File: src/rtl/boot_loader_pkg.sv
// Shared definitions for the boot loader: state encoding, default magic
// bytes and frame header constants.
package boot_loader_pkg;

  // Default header bytes and address width for the loader.
  localparam logic [7:0] DEF_MAGIC_HOLD = 8'hA5;
  localparam logic [7:0] DEF_MAGIC_RUN  = 8'hA6;
  localparam int         DEF_ADDR_W     = 16;

  // Number of bytes in a frame header: magic, addr_hi, addr_lo, len_hi, len_lo.
  localparam int HDR_LEN = 5;

  // One-hot parser state. ST_SPARE is never entered on purpose; it is
  // decoded back to ST_MAGIC so a corrupted state register recovers.
  typedef enum logic [8:0] {
    ST_MAGIC   = 9'b0_0000_0001,
    ST_ADDR_HI = 9'b0_0000_0010,
    ST_ADDR_LO = 9'b0_0000_0100,
    ST_LEN_HI  = 9'b0_0000_1000,
    ST_LEN_LO  = 9'b0_0001_0000,
    ST_DATA    = 9'b0_0010_0000,
    ST_CSUM    = 9'b0_0100_0000,
    ST_RUN     = 9'b0_1000_0000,
    ST_SPARE   = 9'b1_0000_0000
  } state_e;

  // True when a byte opens a new frame.
  function automatic logic is_magic(input logic [7:0] b,
                                    input logic [7:0] hold,
                                    input logic [7:0] run);
    return (b == hold) || (b == run);
  endfunction

endpackage

File: src/rtl/boot_loader.sv
// Program loader: parses load frames from a byte stream while the cpu is
// held in reset, writes payload bytes to memory, and releases the cpu after
// a run frame with a good checksum.
module boot_loader
  import boot_loader_pkg::*;
#(
  parameter logic [7:0] MAGIC_HOLD = DEF_MAGIC_HOLD,
  parameter logic [7:0] MAGIC_RUN  = DEF_MAGIC_RUN,
  parameter int         ADDR_W     = DEF_ADDR_W
) (
  input  logic              CLK,
  input  logic              R,
  input  logic              rx_valid,
  input  logic [7:0]        rx_data,
  output logic              rx_ready,
  output logic              mem_we,
  output logic [ADDR_W-1:0] mem_addr,
  output logic [7:0]        mem_data,
  output logic              cpu_reset,
  output logic              busy,
  output logic              err
);

  state_e              state_q, state_d;
  logic                run_q, run_d;
  logic [7:0]          csum_q, csum_d;
  logic [15:0]         count_q, count_d;
  logic [15:0]         ptr_q, ptr_d;
  logic                mem_we_q, mem_we_d;
  logic [ADDR_W-1:0]   mem_addr_q, mem_addr_d;
  logic [7:0]          mem_data_q, mem_data_d;
  logic                cpu_reset_q, cpu_reset_d;
  logic                err_q, err_d;
  logic                accept;

  assign rx_ready  = (state_q != ST_RUN);
  assign accept    = rx_valid && rx_ready;
  assign busy      = (state_q inside {ST_ADDR_HI, ST_ADDR_LO, ST_LEN_HI,
                                      ST_LEN_LO, ST_DATA, ST_CSUM});
  assign mem_we    = mem_we_q;
  assign mem_addr  = mem_addr_q;
  assign mem_data  = mem_data_q;
  assign cpu_reset = cpu_reset_q;
  assign err       = err_q;

  // Frame parser: next state and all registered outputs, one byte per cycle.
  always_comb begin
    state_d     = state_q;
    run_d       = run_q;
    csum_d      = csum_q;
    count_d     = count_q;
    ptr_d       = ptr_q;
    mem_we_d    = 1'b0;
    mem_addr_d  = mem_addr_q;
    mem_data_d  = mem_data_q;
    cpu_reset_d = cpu_reset_q;
    err_d       = err_q;

    case (state_q)
      ST_MAGIC: begin
        if (accept && is_magic(rx_data, MAGIC_HOLD, MAGIC_RUN)) begin
          state_d = ST_ADDR_HI;
          run_d   = (rx_data == MAGIC_RUN);
          err_d   = 1'b0;
          csum_d  = 8'h00;
        end
      end
      ST_ADDR_HI: begin
        if (accept) begin
          ptr_d   = {rx_data, ptr_q[7:0]};
          state_d = ST_ADDR_LO;
        end
      end
      ST_ADDR_LO: begin
        if (accept) begin
          ptr_d   = {ptr_q[15:8], rx_data};
          state_d = ST_LEN_HI;
        end
      end
      ST_LEN_HI: begin
        if (accept) begin
          count_d = {rx_data, count_q[7:0]};
          state_d = ST_LEN_LO;
        end
      end
      ST_LEN_LO: begin
        if (accept) begin
          count_d = {count_q[15:8], rx_data};
          state_d = ({count_q[15:8], rx_data} != 16'h0000) ? ST_DATA : ST_CSUM;
        end
      end
      ST_DATA: begin
        if (accept) begin
          mem_we_d   = 1'b1;
          mem_addr_d = ptr_q[ADDR_W-1:0];
          mem_data_d = rx_data;
          ptr_d      = ptr_q + 16'd1;
          csum_d     = csum_q ^ rx_data;
          count_d    = count_q - 16'd1;
          if (count_q == 16'd1) begin
            state_d = ST_CSUM;
          end
        end
      end
      ST_CSUM: begin
        if (accept) begin
          if (rx_data == csum_q) begin
            if (run_q) begin
              state_d     = ST_RUN;
              cpu_reset_d = 1'b0;
            end else begin
              state_d = ST_MAGIC;
            end
          end else begin
            state_d = ST_MAGIC;
            err_d   = 1'b1;
          end
        end
      end
      ST_RUN: begin
        state_d = ST_RUN;
      end
      default: begin
        state_d = ST_MAGIC;
      end
    endcase
  end

  // State and output registers with synchronous reset.
  always_ff @(posedge CLK) begin
    if (R) begin
      state_q     <= ST_MAGIC;
      run_q       <= 1'b0;
      csum_q      <= 8'h00;
      count_q     <= 16'h0000;
      ptr_q       <= 16'h0000;
      mem_we_q    <= 1'b0;
      mem_addr_q  <= '0;
      mem_data_q  <= 8'h00;
      cpu_reset_q <= 1'b1;
      err_q       <= 1'b0;
    end else begin
      state_q     <= state_d;
      run_q       <= run_d;
      csum_q      <= csum_d;
      count_q     <= count_d;
      ptr_q       <= ptr_d;
      mem_we_q    <= mem_we_d;
      mem_addr_q  <= mem_addr_d;
      mem_data_q  <= mem_data_d;
      cpu_reset_q <= cpu_reset_d;
      err_q       <= err_d;
    end
  end

endmodule
File: config.mk
export PLATFORM = asap7
export DESIGN_NAME = boot_loader
export DESIGN_NICKNAME = d
export VERILOG_FILES = /design/src/rtl/boot_loader_pkg.sv /design/src/rtl/boot_loader.sv
export SDC_FILE = /design/constraint.sdc
export NUM_CORES = 1
export LEC_CHECK = 0
export ABC_AREA = 1
export BUFFER_PORTS_ARGS = -buffer_cell BUFx4_ASAP7_75t_R
export CELL_PAD_IN_SITES_DETAIL_PLACEMENT = 0
export CELL_PAD_IN_SITES_GLOBAL_PLACEMENT = 2
export CORE_ASPECT_RATIO = 1.25
export CORE_UTILIZATION = 35
export CORNER = BC
export DETAILED_ROUTE_END_ITERATION = 10
export PLACE_DENSITY = 0.86
export SLEW_MARGIN = 20
export SYNTH_ARGS = -nofsm -noshare
export SYNTH_HDL_FRONTEND = slang
export SYNTH_SLANG_ARGS = --single-unit
export TNS_END_PERCENT = 50
File: constraint.sdc
# times in ps, capacitances in fF
create_clock -name CLK -period 215 [get_ports CLK]
set_input_delay 43 -clock CLK [delete_from_list [all_inputs] [get_ports CLK]]
set_output_delay 43 -clock CLK [all_outputs]
set_load 2 [all_outputs]
File: asap7_excerpts/config.mk
# Excerpt of asap7/config.mk
# The design's config.mk overrides what is set with ?=.
export DONT_USE_CELLS          = *x1p*_ASAP7* *xp*_ASAP7*
export DONT_USE_CELLS          += SDF* ICG*
export MIN_ROUTING_LAYER       ?= M2
export MIN_CLK_ROUTING_LAYER   ?= M4
export MAX_ROUTING_LAYER       ?= M7
File: asap7_excerpts/tech.lef
# Excerpt of asap7/lef/asap7_tech_1x_201209.lef
LAYER M2
  TYPE ROUTING ;
  DIRECTION HORIZONTAL ;
  WIDTH 0.018 ;
  PITCH 0.045 0.036 ;
END M2
LAYER M3
  TYPE ROUTING ;
  DIRECTION VERTICAL ;
  PITCH 0.036 ;
  WIDTH 0.018 ;
END M3
LAYER M4
  TYPE ROUTING ;
  DIRECTION HORIZONTAL ;
  PITCH 0.048 ;
  WIDTH 0.024 ;
END M4
LAYER M5
  TYPE ROUTING ;
  DIRECTION VERTICAL ;
  PITCH 0.048 ;
  WIDTH 0.024 ;
END M5
LAYER M6
  TYPE ROUTING ;
  DIRECTION HORIZONTAL ;
  PITCH 0.064 ;
  WIDTH 0.032 ;
END M6
LAYER M7
  TYPE ROUTING ;
  DIRECTION VERTICAL ;
  PITCH 0.064 ;
  WIDTH 0.032 ;
  TYPE ROUTING ;
  DIRECTION VERTICAL ;
END M7
# Excerpt of asap7/lef/asap7sc7p5t_28_R_1x_220121a.lef
SITE asap7sc7p5t
  CLASS CORE ;
  SIZE 0.054 BY 0.270 ;
END asap7sc7p5t
File: asap7_excerpts/setRC.tcl
# Excerpt of asap7/setRC.tcl
# kohm/um and fF/um, for estimates until the routed wires are extracted.
set_layer_rc -layer M2 -resistance 4.62311E-02 -capacitance 1.84542E-01
set_layer_rc -layer M3 -resistance 3.63251E-02 -capacitance 1.53955E-01
set_layer_rc -layer M4 -resistance 2.03083E-02 -capacitance 1.89434E-01
set_layer_rc -layer M5 -resistance 1.93005E-02 -capacitance 1.71593E-01
set_layer_rc -layer M6 -resistance 1.18619E-02 -capacitance 1.76146E-01
set_layer_rc -layer M7 -resistance 1.25311E-02 -capacitance 1.47030E-01
set_wire_rc -signal -resistance 3.23151E-02 -capacitance 1.73323E-01
set_wire_rc -clock -resistance 5.13971E-02 -capacitance 1.44549E-01
File: asap7_excerpts/cells.lib
/* Excerpt of the cell library that the flow read, with its values unchanged. Cells: for some kinds
   of gate, the type with the most total area after synthesis of the first run. Some cells of the
   worst setup path after synthesis of the first run are included. Some of that path's arcs have
   their delay table, in full. Units and nominal conditions, the same in each file, are given once.
   Other cells, attributes and tables are omitted. */
/* asap7/lib/NLDM/asap7sc7p5t_AO_RVT_FF_nldm_211120.lib.gz */
library (asap7sc7p5t_AO_RVT_FF_nldm_211120) {
  delay_model : table_lookup;
  capacitive_load_unit (1,ff);
  leakage_power_unit : "1pW";
  time_unit : "1ps";
  voltage_unit : "1V";
  input_threshold_pct_fall : 50;
  input_threshold_pct_rise : 50;
  nom_temperature : 0;
  nom_voltage : 0.77;
  output_threshold_pct_fall : 50;
  output_threshold_pct_rise : 50;
  slew_lower_threshold_pct_fall : 10;
  slew_lower_threshold_pct_rise : 10;
  slew_upper_threshold_pct_fall : 90;
  slew_upper_threshold_pct_rise : 90;
  operating_conditions (PVT_0P77V_0C) {
    process : 1;
    temperature : 0;
    voltage : 0.77;
  }
  cell (AOI21x1_ASAP7_75t_R) {
    area : 0.11664;
    leakage_power () {
      value : 80.7926;
    }
    pin (Y) {
      direction : output;
      function : "(!A1 * !B) + (!A2 * !B)";
      max_capacitance : 23.04;
    }
    pin (A1) {
      direction : input;
      capacitance : 1.23979;
      rise_capacitance : 1.22328;
      fall_capacitance : 1.23979;
    }
    pin (A2) {
      direction : input;
      capacitance : 1.08977;
      rise_capacitance : 1.08884;
      fall_capacitance : 1.08977;
    }
    pin (B) {
      direction : input;
      capacitance : 1.24162;
      rise_capacitance : 1.24162;
      fall_capacitance : 1.23913;
    }
  }
}
/* asap7/lib/NLDM/asap7sc7p5t_OA_RVT_FF_nldm_211120.lib.gz */
library (asap7sc7p5t_OA_RVT_FF_nldm_211120) {
  cell (OA21x2_ASAP7_75t_R) {
    area : 0.10206;
    leakage_power () {
      value : 118.393;
    }
    pin (Y) {
      direction : output;
      function : "(A1 * B) + (A2 * B)";
      max_capacitance : 92.16;
    }
    pin (A1) {
      direction : input;
      capacitance : 0.618357;
      rise_capacitance : 0.61012;
      fall_capacitance : 0.618357;
    }
    pin (A2) {
      direction : input;
      capacitance : 0.64849;
      rise_capacitance : 0.64849;
      fall_capacitance : 0.648421;
    }
    pin (B) {
      direction : input;
      capacitance : 0.636321;
      rise_capacitance : 0.636321;
      fall_capacitance : 0.629252;
    }
  }
}
/* asap7/lib/NLDM/asap7sc7p5t_SIMPLE_RVT_FF_nldm_211120.lib.gz */
library (asap7sc7p5t_SIMPLE_RVT_FF_nldm_250407) {
  lu_table_template (delay_template_7x7) {
    variable_1 : input_net_transition;
    variable_2 : total_output_net_capacitance;
  }
  cell (NAND2x1_ASAP7_75t_R) {
    area : 0.08748;
    cell_leakage_power : 73.0228;
    leakage_power () {
      value : 73.0228;
    }
    pin (Y) {
      direction : output;
      function : "(!A) + (!B)";
      max_capacitance : 46.08;
      timing () {
        related_pin : "A";
        timing_sense : negative_unate;
        timing_type : combinational;
        cell_fall (delay_template_7x7) {
          index_1 ("5, 10, 20, 40, 80, 160, 320");
          index_2 ("0.72, 1.44, 2.88, 5.76, 11.52, 23.04, 46.08");
          values ( \
            "5.66927, 7.16922, 10.1039, 15.9125, 27.5107, 50.6501, 96.9405", \
            "6.52672, 8.19198, 11.166, 17.006, 28.6087, 51.7564, 98.1068", \
            "7.63134, 9.55224, 12.9468, 19.0134, 30.6546, 53.8143, 100.117", \
            "8.94421, 11.3913, 15.4823, 22.4075, 34.6387, 57.8623, 104.193", \
            "9.953, 13.2663, 18.6856, 27.2252, 41.2865, 65.868, 112.31", \
            "9.6086, 14.2916, 21.6946, 33.1222, 50.7565, 79.1378, 128.274", \
            "6.20106, 12.6839, 22.9249, 38.5928, 61.92, 97.5273, 154.559" \
          );
        }
      }
    }
    pin (A) {
      direction : input;
      capacitance : 1.07898;
      rise_capacitance : 1.07898;
      fall_capacitance : 1.04531;
    }
    pin (B) {
      direction : input;
      capacitance : 1.08055;
      rise_capacitance : 1.07894;
      fall_capacitance : 1.08055;
    }
  }
  cell (NOR2x1_ASAP7_75t_R) {
    area : 0.08748;
    cell_leakage_power : 45.8729;
    leakage_power () {
      value : 45.8729;
    }
    pin (Y) {
      direction : output;
      function : "(!A * !B)";
      max_capacitance : 46.08;
    }
    pin (A) {
      direction : input;
      capacitance : 1.08944;
      rise_capacitance : 1.05275;
      fall_capacitance : 1.08944;
    }
    pin (B) {
      direction : input;
      capacitance : 1.10419;
      rise_capacitance : 1.10419;
      fall_capacitance : 1.10223;
    }
  }
  cell (NOR2x2_ASAP7_75t_R) {
    area : 0.1458;
    pin (Y) {
      direction : output;
      function : "(!A * !B)";
      max_capacitance : 92.16;
      timing () {
        related_pin : "A";
        timing_sense : negative_unate;
        timing_type : combinational;
        cell_fall (delay_template_7x7) {
          index_1 ("5, 10, 20, 40, 80, 160, 320");
          index_2 ("1.44, 2.88, 5.76, 11.52, 23.04, 46.08, 92.16");
          values ( \
            "6.93264, 8.73211, 12.1946, 18.9811, 32.4361, 59.2911, 112.931", \
            "8.44666, 10.2645, 13.7471, 20.5541, 34.041, 60.8854, 114.546", \
            "10.7156, 13.02, 16.8879, 23.7455, 37.2477, 64.1424, 117.774", \
            "13.7775, 16.8085, 21.8272, 29.9906, 43.7167, 70.5953, 124.258", \
            "17.9366, 21.8517, 28.4557, 39.1611, 55.9979, 83.5882, 137.283", \
            "23.6692, 28.6913, 37.2894, 51.4539, 73.5418, 107.884, 163.325", \
            "31.7071, 38.2692, 49.5177, 67.7089, 96.9505, 142.348, 211.687" \
          );
        }
      }
    }
    pin (A) {
      direction : input;
      capacitance : 2.10831;
      rise_capacitance : 2.03878;
      fall_capacitance : 2.10831;
    }
    pin (B) {
      direction : input;
      capacitance : 2.22658;
      rise_capacitance : 2.22658;
      fall_capacitance : 2.22236;
    }
  }
}
/* asap7/lib/NLDM/asap7sc7p5t_SEQ_RVT_FF_nldm_220123.lib */
library (asap7sc7p5t_SEQ_RVT_FF_nldm_220123) {
  cell (DFFHQNx1_ASAP7_75t_R) {
    area : 0.2916;
    leakage_power () {
      value : 150.698;
    }
    pin (QN) {
      direction : output;
      function : "IQN";
      max_capacitance : 46.08;
    }
    pin (CLK) {
      direction : input;
      capacitance : 0.52201;
      rise_capacitance : 0.517449;
      fall_capacitance : 0.52201;
    }
    pin (D) {
      direction : input;
      capacitance : 0.62135;
      rise_capacitance : 0.62135;
      fall_capacitance : 0.619256;
    }
    ff (IQN,IQNN) {
      clocked_on : "CLK";
      next_state : "!D";
    }
  }
}
== The excerpt's cells in the synthesized netlist of the first run ==
{| class="wikitable"
|+ Instances and area
! cell !! count !! area of all instances (um2)
|-
| DFFHQNx1 || 76 || 22.162
|-
| OA21x2 || 71 || 7.246
|-
| NAND2x1 || 67 || 5.861
|-
| NOR2x1 || 55 || 4.811
|-
| AOI21x1 || 38 || 4.432
|-
| NOR2x2 || 3 || 0.437
|-
| types not in the excerpt (25) || 276 || 24.217
|-
| total || 586 || 69.168
|}

== Cell delays on the worst setup path before layout of the first run ==
No wires, ideal clock.

* Path kind: register to register
* Launch clock arrival: 0.0 ps

{| class="wikitable"
|+ Arcs
! cell !! pins !! edge in and out !! input slew (ps) !! fanout !! load capacitance (fF) !! cell delay (ps) !! output arrival (ps)
|-
| DFFHQNx1 || CLK -> QN || rise -> fall || 0.0 || 3 || 4.17 || 44.0 || 44.0
|-
| NAND2x2 || A -> Y || fall -> rise || 30.8 || 3 || 4.53 || 20.0 || 64.0
|-
| NOR2x2 || A -> Y || rise -> fall || 23.6 || 6 || 7.32 || 19.7 || 83.7
|-
| AOI21x1 || A1 -> Y || fall -> rise || 25.2 || 9 || 10.50 || 37.0 || 120.7
|-
| NAND2x1 || A -> Y || rise -> fall || 65.1 || 3 || 4.23 || 21.2 || 141.9
|-
| NAND2x2 || A -> Y || fall -> rise || 29.0 || 3 || 4.02 || 18.7 || 160.6
|-
| OAI21x1 || B -> Y || rise -> fall || 21.7 || 3 || 2.44 || 14.5 || 175.1
|-
| BUFx6f || A -> Y || fall -> fall || 18.4 || 10 || 10.19 || 19.7 || 194.7
|-
| AND2x2 || A -> Y || fall -> fall || 12.3 || 1 || 2.11 || 18.3 || 213.0
|-
| NOR2x2 || A -> Y || fall -> rise || 9.7 || 1 || 0.62 || 6.8 || 219.9
|}

* Arrival time: 219.9 ps
* Required time: 199.6 ps
* Slack: -20.3 ps

==> summary.md, run 1 <==
| Metric | Value |
|---|---|
| Run status | `finished, violations left` |
| Failing checks | `negative setup slack` |
| CTS clk-pin slew, worst paths | `19 ps` |
| Port buffer count | `39` |
| Hold Vio Cnt, Final | `0` |
| Core footprint | `193 um2` |
| Global placement routability congestion | `0.553` |
| Largest net degree at the start of global routing | `34` |
| Post-Synthesis Cells | `586` |
| Hold WS | `33.0 ps` |
| Post-Layout Cell Count | `816` |
| Total power | `1.96 mW` |
| R2r worst-path depth | `11` |
| Final WL | `1520 um` |
| Post-synthesis cell area | `69.2 um2` |
| CTS tree | `done` |
| Worst setup EP type | `output port` |
| Via count | `5,235` |
| Register area | `22.2 um2` |
| Synth-to-layout area growth | `25.6%` |
| Ant diodes | `0` |
| Number of nets in the layout | `708` |
| DRT iter0 DRCs | `44` |
| Arrival @ worst endpoint | `199 ps` |
| Tot GR Track Use | `7.19%` |
| Vias/cell | `6.42` |
| Remaining antenna violation count | `0` |
| Post-DP HPWL | `1130 um` |
| Die Wd | `14.6 um` |
| Depth of the worst hold-timing path | `3` |
| DR pass1 iterations | `4` |
| Commonest cells after routing, fill and taps aside | `INVx1, DFFHQNx1, OA21x2` |
| Hold Path Class | `in2reg` |
| Maximum clock frequency | `4130 MHz` |
| Crit Path Max Fanout | `3` |
| Commonest non-fill, non-tap cell in the layout | `INVx1` |
| WL/cell | `1.86 um` |
| RR Startpoint | `state_q[2]` |
| Max_slew headroom | `80.2%` |
| Max Cap Violations | `0` |
| Post-synthesis area per instance | `0.118 um2` |
| Row cnt | `57` |
| Yosys Warn Count | `1` |
| Peak VDD IR | `4990 uV` |
| Starting Density | `35.9%` |
| DRC | `0` |
| Multi-input gate area | `41.6 um2` |
| Design Area, Final | `86.9 um2` |
| Grt ovf | `0` |
| Measured slew at the worst slew-check pin | `63.5 ps` |
| Worst R2R Setup Slack | `-7 ps` |
| PnR worst setup slack | `-27.3 ps` |
| Lkg Pwr | `64.1 nW` |
| Clk Latency, worst-skew pair | `49 ps` |
| Die Y | `17.7 um` |
| RSZ-0062 raised after global routing | `yes` |
| DP Cell Count | `783` |
| Final setup violation count | `12` |
| Util after Layout | `45.1%` |
| First-pass GRT wire length | `2410 um` |
| IO Count | `40` |
| Filler Cells Inserted | `1,019` |
| Pwr/cell area | `22,600 nW/um2` |
| Seq/Total Area, Yosys | `32.0%` |
| Fin crit share | `113%` |
| Sink Count | `76` |
| H-tree depth | `3` |
| CTS max path bufs | `2` |
| CP startpoint kind | `flip-flop` |
| Post-synthesis register bit count | `76` |
| Share of cells above drive strength 1 | `41.6%` |
| Full die area | `258 um2` |
| Hold Crit Start | `R` |
| Max-slew violations | `0` |
| Hold endpoint | `err` |
| Num CTS Buffers | `9` |
| Clock tree root driver cell | `BUFx4` |
| Number of global-route vias before repair | `4,997` |
| Minimum clock period | `242 ps` |
| Crit path required time | `172 ps` |
| Clock Skews | `3.39 ps` |
| Crit Path Category | `reg2out` |
| Distinct cells, synth | `31` |
| Synthesized Nets | `597` |
| Cell area after placement | `81.4 um2` |
| R2r endpoint | `csum_q[6]` |
## worst max-delay path by stage
stage,start,end,slack (ps),cells past startpoint
2_1_floorplan,state_q[0],state_q[4],-20,9
3_3_place_gp,state_q[6],state_q[6],5,10
3_5_place_dp,state_q[6],state_q[5],0.6,10
4_1_cts,state_q[6],busy,-34,7
5_1_grt,state_q[1],busy,-35,8
6_report,state_q[3],busy,-27,8
## metal layers
metal	track usage, %	vias to the layer above	routed length [um]
M7	0	-	0
M6	0	0	0
M5	2.57	0	52
M4	1.47	37	101
M3	14.9	201	771
M2	15.9	2857	593
M1	-	2140	-
## worst max-delay path, cell delays in order, from the launching register on
cell      delay [ps]
DFFHQNx2          50
BUFx6f            18
NAND2x1           13
NOR2x2            10
OAI21x1           13
NAND2x1           12
NOR2x2            12
NAND2x2            9
BUFx6f            13
## power breakdown
group / internal (mW) / switching, mW
clock network: 0.308 / 0.207
registers: 0.610 / 0.0341
logic: 0.381 / 0.420
total: 1.30 / 0.661
## cells in the mapped netlist, drive strengths merged
cell | count | area, um2
OR3 | 2 | 0.175
NAND3 | 4 | 0.642
NAND2 | 73 | 6.74
AND4 | 4 | 0.408
NOR3 | 4 | 0.642
OA211 | 7 | 0.816
XNOR2 | 4 | 0.642
AND2 | 14 | 1.22
AOI21 | 38 | 4.43
OAI22 | 2 | 0.292
XOR2 | 11 | 1.76
OAI21 | 24 | 2.80
AOI22 | 2 | 0.292
AO22 | 4 | 0.525
AO32 | 6 | 0.700
OA21 | 71 | 7.25
OA22 | 8 | 1.17
OR2 | 2 | 0.175
AOI221 | 1 | 0.204
OR4 | 3 | 0.306
NOR2 | 58 | 5.25
INV | 89 | 3.99
DFFHQN | 76 | 22.2
AO21 | 39 | 3.41
BUF | 28 | 2.11
AND3 | 12 | 1.05
## kinds of logic after synthesis
family | count (synthesis) | share of synthesized area, %
buffers and inverters | 117 | 8.83
AND/OR/NAND/NOR | 176 | 24.0
flip-flops | 76 | 32.0
XOR/XNOR | 15 | 3.48
AO/OA/AOI/OAI | 202 | 31.6
## sequential cells by signal, summed over array words and instances (netlist names)
| signal | count |
|---|---|
| count_q | 16 |
| cpu_reset | 1 |
| csum_q | 8 |
| err | 1 |
| mem_addr | 16 |
| mem_data | 8 |
| mem_we | 1 |
| ptr_q | 16 |
| run_q | 1 |
| state_q | 8 |
## cell type report
| type | instances | area share (%) |
|---|---|---|
| multi-input combinational | 393 | 47.9 |
| sequential | 76 | 25.5 |
| timing repair buffer | 128 | 15.0 |
| inverter | 89 | 4.80 |
| tap | 114 | 3.83 |
| clock buffer | 14 | 2.79 |
| clock inverter | 2 | 0.201 |
## through the flow
stage | setup slack [ps] | TNS, ps
5_1_grt | -35.3 | -281
2_1_floorplan | -20.1 | -210
6_report | -27.3 | -89.7
3_3_place_gp | 5.03 | 0
4_1_cts | -34.4 | -50.2
3_5_place_dp | 0.610 | 0
## what timing repair did
action                                  in CTS  in global routing
pin swaps                                   14                 15
resized for setup                           12                 28
hold buffers                                 0                  0
setup buffers                                4                 10
endpoints found under the setup margin       2                 38
cloned                                       0                  3
(Power assumes the default switching activity.)
==> run 2, diff against run 1 <==
--- a/config.mk
+++ b/config.mk
@@ -13,6 +13,7 @@
 export CORE_UTILIZATION = 35
 export CORNER = BC
 export DETAILED_ROUTE_END_ITERATION = 10
+export GPL_TIMING_DRIVEN = 0
 export PLACE_DENSITY = 0.86
 export SLEW_MARGIN = 20
 export SYNTH_ARGS = -nofsm -noshare
==> run 2 against run 1 <==
Against the previous run: the flow still finishes with violations (negative setup slack); first-iteration DRC count up 100%; final cell count down 1.3%; sequential power up 2%; non-clock buffer count down 11; clock power up 5.4%; fmax down 1.7%; clock-buffer cell count down 2; worst setup slack worse by 4.1 ps; combinational power up 0.5%; final area about the same; largest cell class unchanged; highest routed layer unchanged.
==> summary.md, run 2 (same netlist as run 1, synthesis figures left out) <==
| Metric | Value |
|---|---|
| CP startpoint kind | `flip-flop (unchanged)` |
| CTS tree | `done (unchanged)` |
| Worst R2R Setup Slack | `-24 ps (was -7 ps)` |
| Crit Path Max Fanout | `3 (unchanged)` |
| Sum Neg Setup Slack | `-1056 ps (was -89.7 ps)` |
| Run status | `finished, violations left (unchanged)` |
| H-tree depth | `3 (unchanged)` |
| IO Count | `40 (unchanged)` |
| R2r endpoint | `mem_addr[1] (was csum_q[6])` |
| R2r worst-path depth | `12 (was 11)` |
| Row cnt | `57 (unchanged)` |
| Hold Buf Count CTS | `0 (unchanged)` |
| Commonest cells after routing, fill and taps aside | `INVx1, DFFHQNx1, OA21x2 (unchanged)` |
| Max-slew violations | `0 (unchanged)` |
| Tot GR Track Use | `7.59% (was 7.19%)` |
| Number of global-route vias before repair | `5,005 (was 4,997)` |
| Lkg Pwr | `63.8 nW (was 64.1 nW)` |
| Largest net degree at the start of global routing | `16 (was 34)` |
| Final setup violation count | `71 (was 12)` |
| Max Cap Violations | `0 (unchanged)` |
| Filler Cells Inserted | `1,001 (was 1,019)` |
| RR Startpoint | `state_q[3] (was state_q[2])` |
| Port buffer count | `32 (was 39)` |
| Die Wd | `14.6 um (unchanged)` |
| Hold Vio Cnt, Final | `0 (unchanged)` |
| Via count | `5,243 (was 5,235)` |
| Clock Skews | `3.56 ps (was 3.39 ps)` |
| WL/cell | `1.99 um (was 1.86 um)` |
| Failing checks | `negative setup slack (unchanged)` |
| Ant diodes | `0 (unchanged)` |
| Number of nets in the layout | `697 (was 708)` |
| Synth-to-layout area growth | `25.6% (about the same)` |
| First-pass GRT wire length | `2500 um (was 2410 um)` |
| Post-DP HPWL | `1120 um (was 1130 um)` |
| DR pass1 iterations | `4 (unchanged)` |
| Full die area | `258 um2 (unchanged)` |
| Core footprint | `193 um2 (unchanged)` |
| Maximum clock frequency | `4060 MHz (was 4130 MHz)` |
| Crit path required time | `172 ps (about the same)` |
| Clk Latency, worst-skew pair | `51 ps (was 49 ps)` |
| Hold Path Class | `in2reg (unchanged)` |
| Share of cells above drive strength 1 | `42.4% (was 41.6%)` |
| Starting Density | `35.9% (unchanged)` |
| CTS clk-pin slew, worst paths | `22 ps (was 19 ps)` |
| Hold endpoint | `csum_q[7] (was err)` |
| Grt ovf | `0 (unchanged)` |
| Crit Path Category | `reg2out (unchanged)` |
| Hold WS | `15.0 ps (was 33.0 ps)` |
| Depth of the worst hold-timing path | `3 (unchanged)` |
| DP Cell Count | `732 (was 783)` |
| Pwr/cell area | `23,000 nW/um2 (was 22,600 nW/um2)` |
| DRT iter0 DRCs | `90 (was 44)` |
| CTS max path bufs | `2 (unchanged)` |
| Vias/cell | `6.51 (was 6.42)` |
| Clock tree root driver cell | `BUFx4 (unchanged)` |
| Post-Layout Cell Count | `805 (was 816)` |
| Commonest non-fill, non-tap cell in the layout | `INVx1 (unchanged)` |
| RSZ-0062 raised after global routing | `yes (unchanged)` |
| Measured slew at the worst slew-check pin | `54.6 ps (was 63.5 ps)` |
| Fin crit share | `115% (was 113%)` |
| DRC | `0 (unchanged)` |
| Arrival @ worst endpoint | `203 ps (was 199 ps)` |
| Sink Count | `76 (unchanged)` |
| Max_slew headroom | `83.0% (was 80.2%)` |
| Num CTS Buffers | `9 (unchanged)` |
| Die Y | `17.7 um (unchanged)` |
| Hold Crit Start | `R (unchanged)` |
| Global placement routability congestion | `0.534 (was 0.553)` |
| Final WL | `1600 um (was 1520 um)` |
| Minimum clock period | `246 ps (was 242 ps)` |
| Remaining antenna violation count | `0 (unchanged)` |
| Worst setup EP type | `output port (unchanged)` |
| Peak VDD IR | `5210 uV (was 4990 uV)` |
| PnR worst setup slack | `-31.4 ps (was -27.3 ps)` |
-- run 2: changes by cell type in the layout (fill, tap and decap cells not counted), moves of 3 or more --
cell      before  now
BUFx3         70   43
INVx2          5    8
INVx1         78   75
BUFx6f        18   25
NAND2x2        9   13
BUFx4         46   40
BUFx2          1   16
DFFHQNx2       1    4
DFFHQNx1      75   72
NAND2x1       64   60
-- run 2: worst max path at each step --
stage / from / to / slack, ps / depth (start not counted)
3_5_place_dp: state_q[4] / ptr_q[6] / -42 / 8
3_3_place_gp: state_q[0] / state_q[3] / -41 / 9
4_1_cts: state_q[3] / busy / -30 / 6
2_1_floorplan: state_q[0] / state_q[4] / -20 / 9
6_report: state_q[3] / busy / -31 / 8
5_1_grt: state_q[3] / busy / -39 / 8
-- run 2: cell type report --
type	instances	area (um2)	area share, %
Multi-Input combinational cell	393	42.0	48.3
Sequential cell	76	22.2	25.6
Timing Repair Buffer	89	9.11	10.5
Inverter	89	4.23	4.87
Clock inverter	4	0.889	1.02
Tap cell	114	3.32	3.83
Clock buffer	12	2.23	2.57
Buffer	28	2.86	3.29
-- run 2: where the power goes --
group	total [mW]	leakage [nW]	internal (mW)	switching, mW
clock	0.542	2.43	0.303	0.239
combinational	0.806	48.7	0.379	0.427
sequential	0.654	12.6	0.611	0.0435
-- run 2: what timing repair did --
item,in CTS,in global routing
setup buffers,35,18
pin swaps,18,32
resized for setup,46,30
setup endpoints to repair,75,73
cloned,3,1
-- run 2: through the flow --
step                      cell area, um2  total power [mW]  worst slack [ps]  utilization [%]
final                               86.9              2.00             -31.4             45.0
after global routing                86.9              2.06             -38.5             45.0
after CTS                           84.2              1.96             -30.3             43.7
after detailed placement            76.0              1.31             -41.8             39.4
after global placement              76.0              1.30             -40.5             39.4
after floorplan                     69.4              1.23             -20.1                -
-- run 2: worst max-delay path, stage by stage (launching register included) --
cell and delay, ps:
DFFHQNx2 48, BUFx6f 16, NAND2x2 10, NOR2x1 15, OAI21x1 15, NAND2x1 12, NOR2x2 12, NAND2x2 8
BUFx6f 14
-- run 2: routing by layer --
metal  global-route usage (%)  part of all wire (%)  routed length, um  vias up
M1                          -                     -                  -     2118
M2                       16.8                    40                636     2906
M3                       16.3                    52                838      187
M4                       1.56                   5.6                 90       32
M5                       2.07                   2.2                 36        0
M6                          0                     0                  0        0
M7                          0                     0                  0        -
==> run 3, diff against run 2 <==
--- a/config.mk
+++ b/config.mk
@@ -15,6 +15,7 @@
 export DETAILED_ROUTE_END_ITERATION = 10
 export GPL_TIMING_DRIVEN = 0
 export PLACE_DENSITY = 0.86
+export SKIP_CTS_REPAIR_TIMING = 1
 export SLEW_MARGIN = 20
 export SYNTH_ARGS = -nofsm -noshare
 export SYNTH_HDL_FRONTEND = slang
==> run 3 against run 2 <==
Against the previous run: clock power about the same; die area unchanged; clock skew increased by 0.068 ps; routed wire length decreased by 1.8%; the run still ends with negative setup slack unresolved; global-route usage decreased by 0.39 points; largest power group unchanged.
==> summary.md, run 3 (same netlist as run 1, synthesis figures left out) <==
| Metric | Value |
|---|---|
| Run status | `finished, violations left (unchanged)` |
| Failing checks | `negative setup slack (unchanged)` |
| Crit path required time | `172 ps (about the same)` |
| First-pass GRT wire length | `2370 um (was 2500 um)` |
| Port buffer count | `32 (unchanged)` |
| Peak VDD IR | `5320 uV (was 5210 uV)` |
| Commonest cells after routing, fill and taps aside | `INVx1, OA21x2, DFFHQNx1 (was INVx1, DFFHQNx1, OA21x2)` |
| Tot GR Track Use | `7.20% (was 7.59%)` |
| Worst setup EP type | `output port (unchanged)` |
| Share of cells above drive strength 1 | `42.2% (was 42.4%)` |
| Max_slew headroom | `82.7% (was 83.0%)` |
| Setup WS pre-CTS | `-41.8 ps (unchanged)` |
| Crit Path Category | `reg2out (unchanged)` |
| Hold endpoint | `csum_q[7] (unchanged)` |
| R2r worst-path depth | `11 (was 12)` |
| Clock tree root driver cell | `BUFx4 (unchanged)` |
| Slowest-stage cell, CP | `DFFHQNx1 (was DFFHQNx2)` |
| Fin crit share | `116% (was 115%)` |
| Grt ovf | `0 (unchanged)` |
| Ant diodes | `0 (unchanged)` |
| Design Area, Final | `86.2 um2 (was 86.9 um2)` |
| Pwr/cell area | `23,600 nW/um2 (was 23,000 nW/um2)` |
| Hold Path Class | `in2reg (unchanged)` |
| CTS tree | `done (unchanged)` |
| Crit path largest cell delay | `42 ps (was 48 ps)` |
| Num CTS Buffers | `9 (unchanged)` |
| DRT iter0 DRCs | `112 (was 90)` |
| Remaining antenna violation count | `0 (unchanged)` |
| Kind of cell adding the most delay to the critical path | `simple AND/OR/NAND/NOR gates (unchanged)` |
| Hold Vio Cnt, Final | `0 (unchanged)` |
| Vias/cell | `6.57 (was 6.51)` |
| Die Wd | `14.6 um (unchanged)` |
| Synth-to-layout area growth | `24.6% (was 25.6%)` |
| PnR worst setup slack | `-34.8 ps (was -31.4 ps)` |
| Core footprint | `193 um2 (unchanged)` |
| Hold Crit Start | `R (unchanged)` |
| WL/cell | `1.97 um (was 1.99 um)` |
| Full die area | `258 um2 (unchanged)` |
| Util after Layout | `44.7% (was 45.0%)` |
| DRC | `0 (unchanged)` |
| Number of global-route vias before repair | `4,722 (was 5,005)` |
| CP startpoint kind | `flip-flop (unchanged)` |
| Maximum clock frequency | `4000 MHz (was 4060 MHz)` |
| Max Cap Violations | `0 (unchanged)` |
| DR pass1 iterations | `3 (was 4)` |
| Final setup violation count | `67 (was 71)` |
| Row cnt | `57 (unchanged)` |
| Via count | `5,246 (was 5,243)` |
| Commonest non-fill, non-tap cell in the layout | `INVx1 (unchanged)` |
| Die Y | `17.7 um (unchanged)` |
| Final WL | `1570 um (was 1600 um)` |
| Cell chain of the critical path | `INVx1 -> NAND2x1 -> NOR2x2 -> OAI21x1 -> NAND2x1 -> NOR2x2 -> NAND2x2 -> BUFx6f (was BUFx6f -> NAND2x2 -> NOR2x1 -> OAI21x1 -> NAND2x1 -> NOR2x2 -> NAND2x2 -> BUFx6f)` |
| Number of nets in the layout | `691 (was 697)` |
| RR Startpoint | `state_q[0] (was state_q[3])` |
| Worst R2R Setup Slack | `-18 ps (was -24 ps)` |
| Post-DP HPWL | `1120 um (unchanged)` |
| Starting Density | `35.9% (unchanged)` |
| H-tree depth | `3 (unchanged)` |
| Measured slew at the worst slew-check pin | `55.3 ps (was 54.6 ps)` |
| RSZ-0062 raised after global routing | `yes (unchanged)` |
| Clock Skews | `3.63 ps (was 3.56 ps)` |
| Max-slew violations | `0 (unchanged)` |
| Arrival @ worst endpoint | `207 ps (was 203 ps)` |
| Crit path depth | `8 (unchanged)` |
| Depth of the worst hold-timing path | `3 (unchanged)` |
| Cell area after placement | `76.0 um2 (unchanged)` |
| CTS clk-pin slew, worst paths | `22 ps (about the same)` |
| CTS max path bufs | `2 (unchanged)` |
| Sum Neg Setup Slack | `-647 ps (was -1056 ps)` |
| Largest net degree at the start of global routing | `16 (unchanged)` |
| Global placement routability congestion | `0.534 (unchanged)` |
| Minimum clock period | `250 ps (was 246 ps)` |
| R2r endpoint | `ptr_q[9] (was mem_addr[1])` |
| IO Count | `40 (unchanged)` |
| Lkg Pwr | `62.6 nW (was 63.8 nW)` |
| Buf/Inv on CP | `2 (unchanged)` |
| Clk Latency, worst-skew pair | `51 ps (about the same)` |
| Crit Path Max Fanout | `3 (unchanged)` |
| Sink Count | `76 (unchanged)` |
[run 3: cell types whose count changed in the layout (fill, tap and decap cells not counted), sizes merged]
| cell | previous run | this run |
|---|---|---|
| BUF | 129 | 123 |
[run 3: per-layer routing]
layer	GRT usage, %	wire, um	vias up	share of wire, %
M4	1.56	79	33	5.0
M6	0	0	0	0
M3	14.8	808	173	51
M2	16.4	642	2934	41
M1	-	-	2106	-
M5	2.19	41	0	2.6
M7	0	0	-	0
[run 3: power breakdown]
part           internal (mW)  total, mW  switching [mW]  leakage (nW)
sequential             0.611      0.658          0.0464          12.6
combinational          0.405      0.840           0.435          47.5
clock                  0.303      0.540           0.237          2.43
total                   1.32       2.04           0.718          62.6
[run 3: area by class of cell]
class | count | area [um2]
Clock inverter | 4 | 0.889
Tap cell | 114 | 3.32
Sequential cell | 76 | 22.2
Clock buffer | 12 | 2.23
Timing Repair Buffer | 84 | 8.62
Multi-Input combinational cell | 393 | 42.3
Buffer | 27 | 2.46
Inverter | 89 | 4.16
Fill cell | 1001 | 107
[run 3: how the worst max path moves through the flow]
stage / slack (ps) / endpoint / startpoint
floorplan: -20 / state_q[4] / state_q[0]
CTS: -71 / busy / state_q[4]
finish: -35 / busy / state_q[2]
global placement: -41 / state_q[3] / state_q[0]
detailed placement: -42 / ptr_q[6] / state_q[4]
global route: -43 / busy / state_q[2]
[run 3: worst register-to-register path: stages (launching register included)]
cell and delay, ps:
DFFHQNx2 52, NAND2x2 20, NOR2x2 19, BUFx6f 17, NAND2x2 15, INVx4 12
NAND2x2 23, NAND2x2 18, INVx3 17, AO21x1 17, OAI21x1 8, INVx1 6
[run 3: stage by stage]
stage / hold WS [ps] / total power, mW / cells
2_1_floorplan: 35.1 / 1.23 / 586
3_3_place_gp: 36.1 / 1.30 / 732
3_5_place_dp: 36.7 / 1.31 / 732
4_1_cts: 14.2 / 1.83 / 748
5_1_grt: 14.4 / 2.10 / 799
6_report: 15.5 / 2.04 / 799
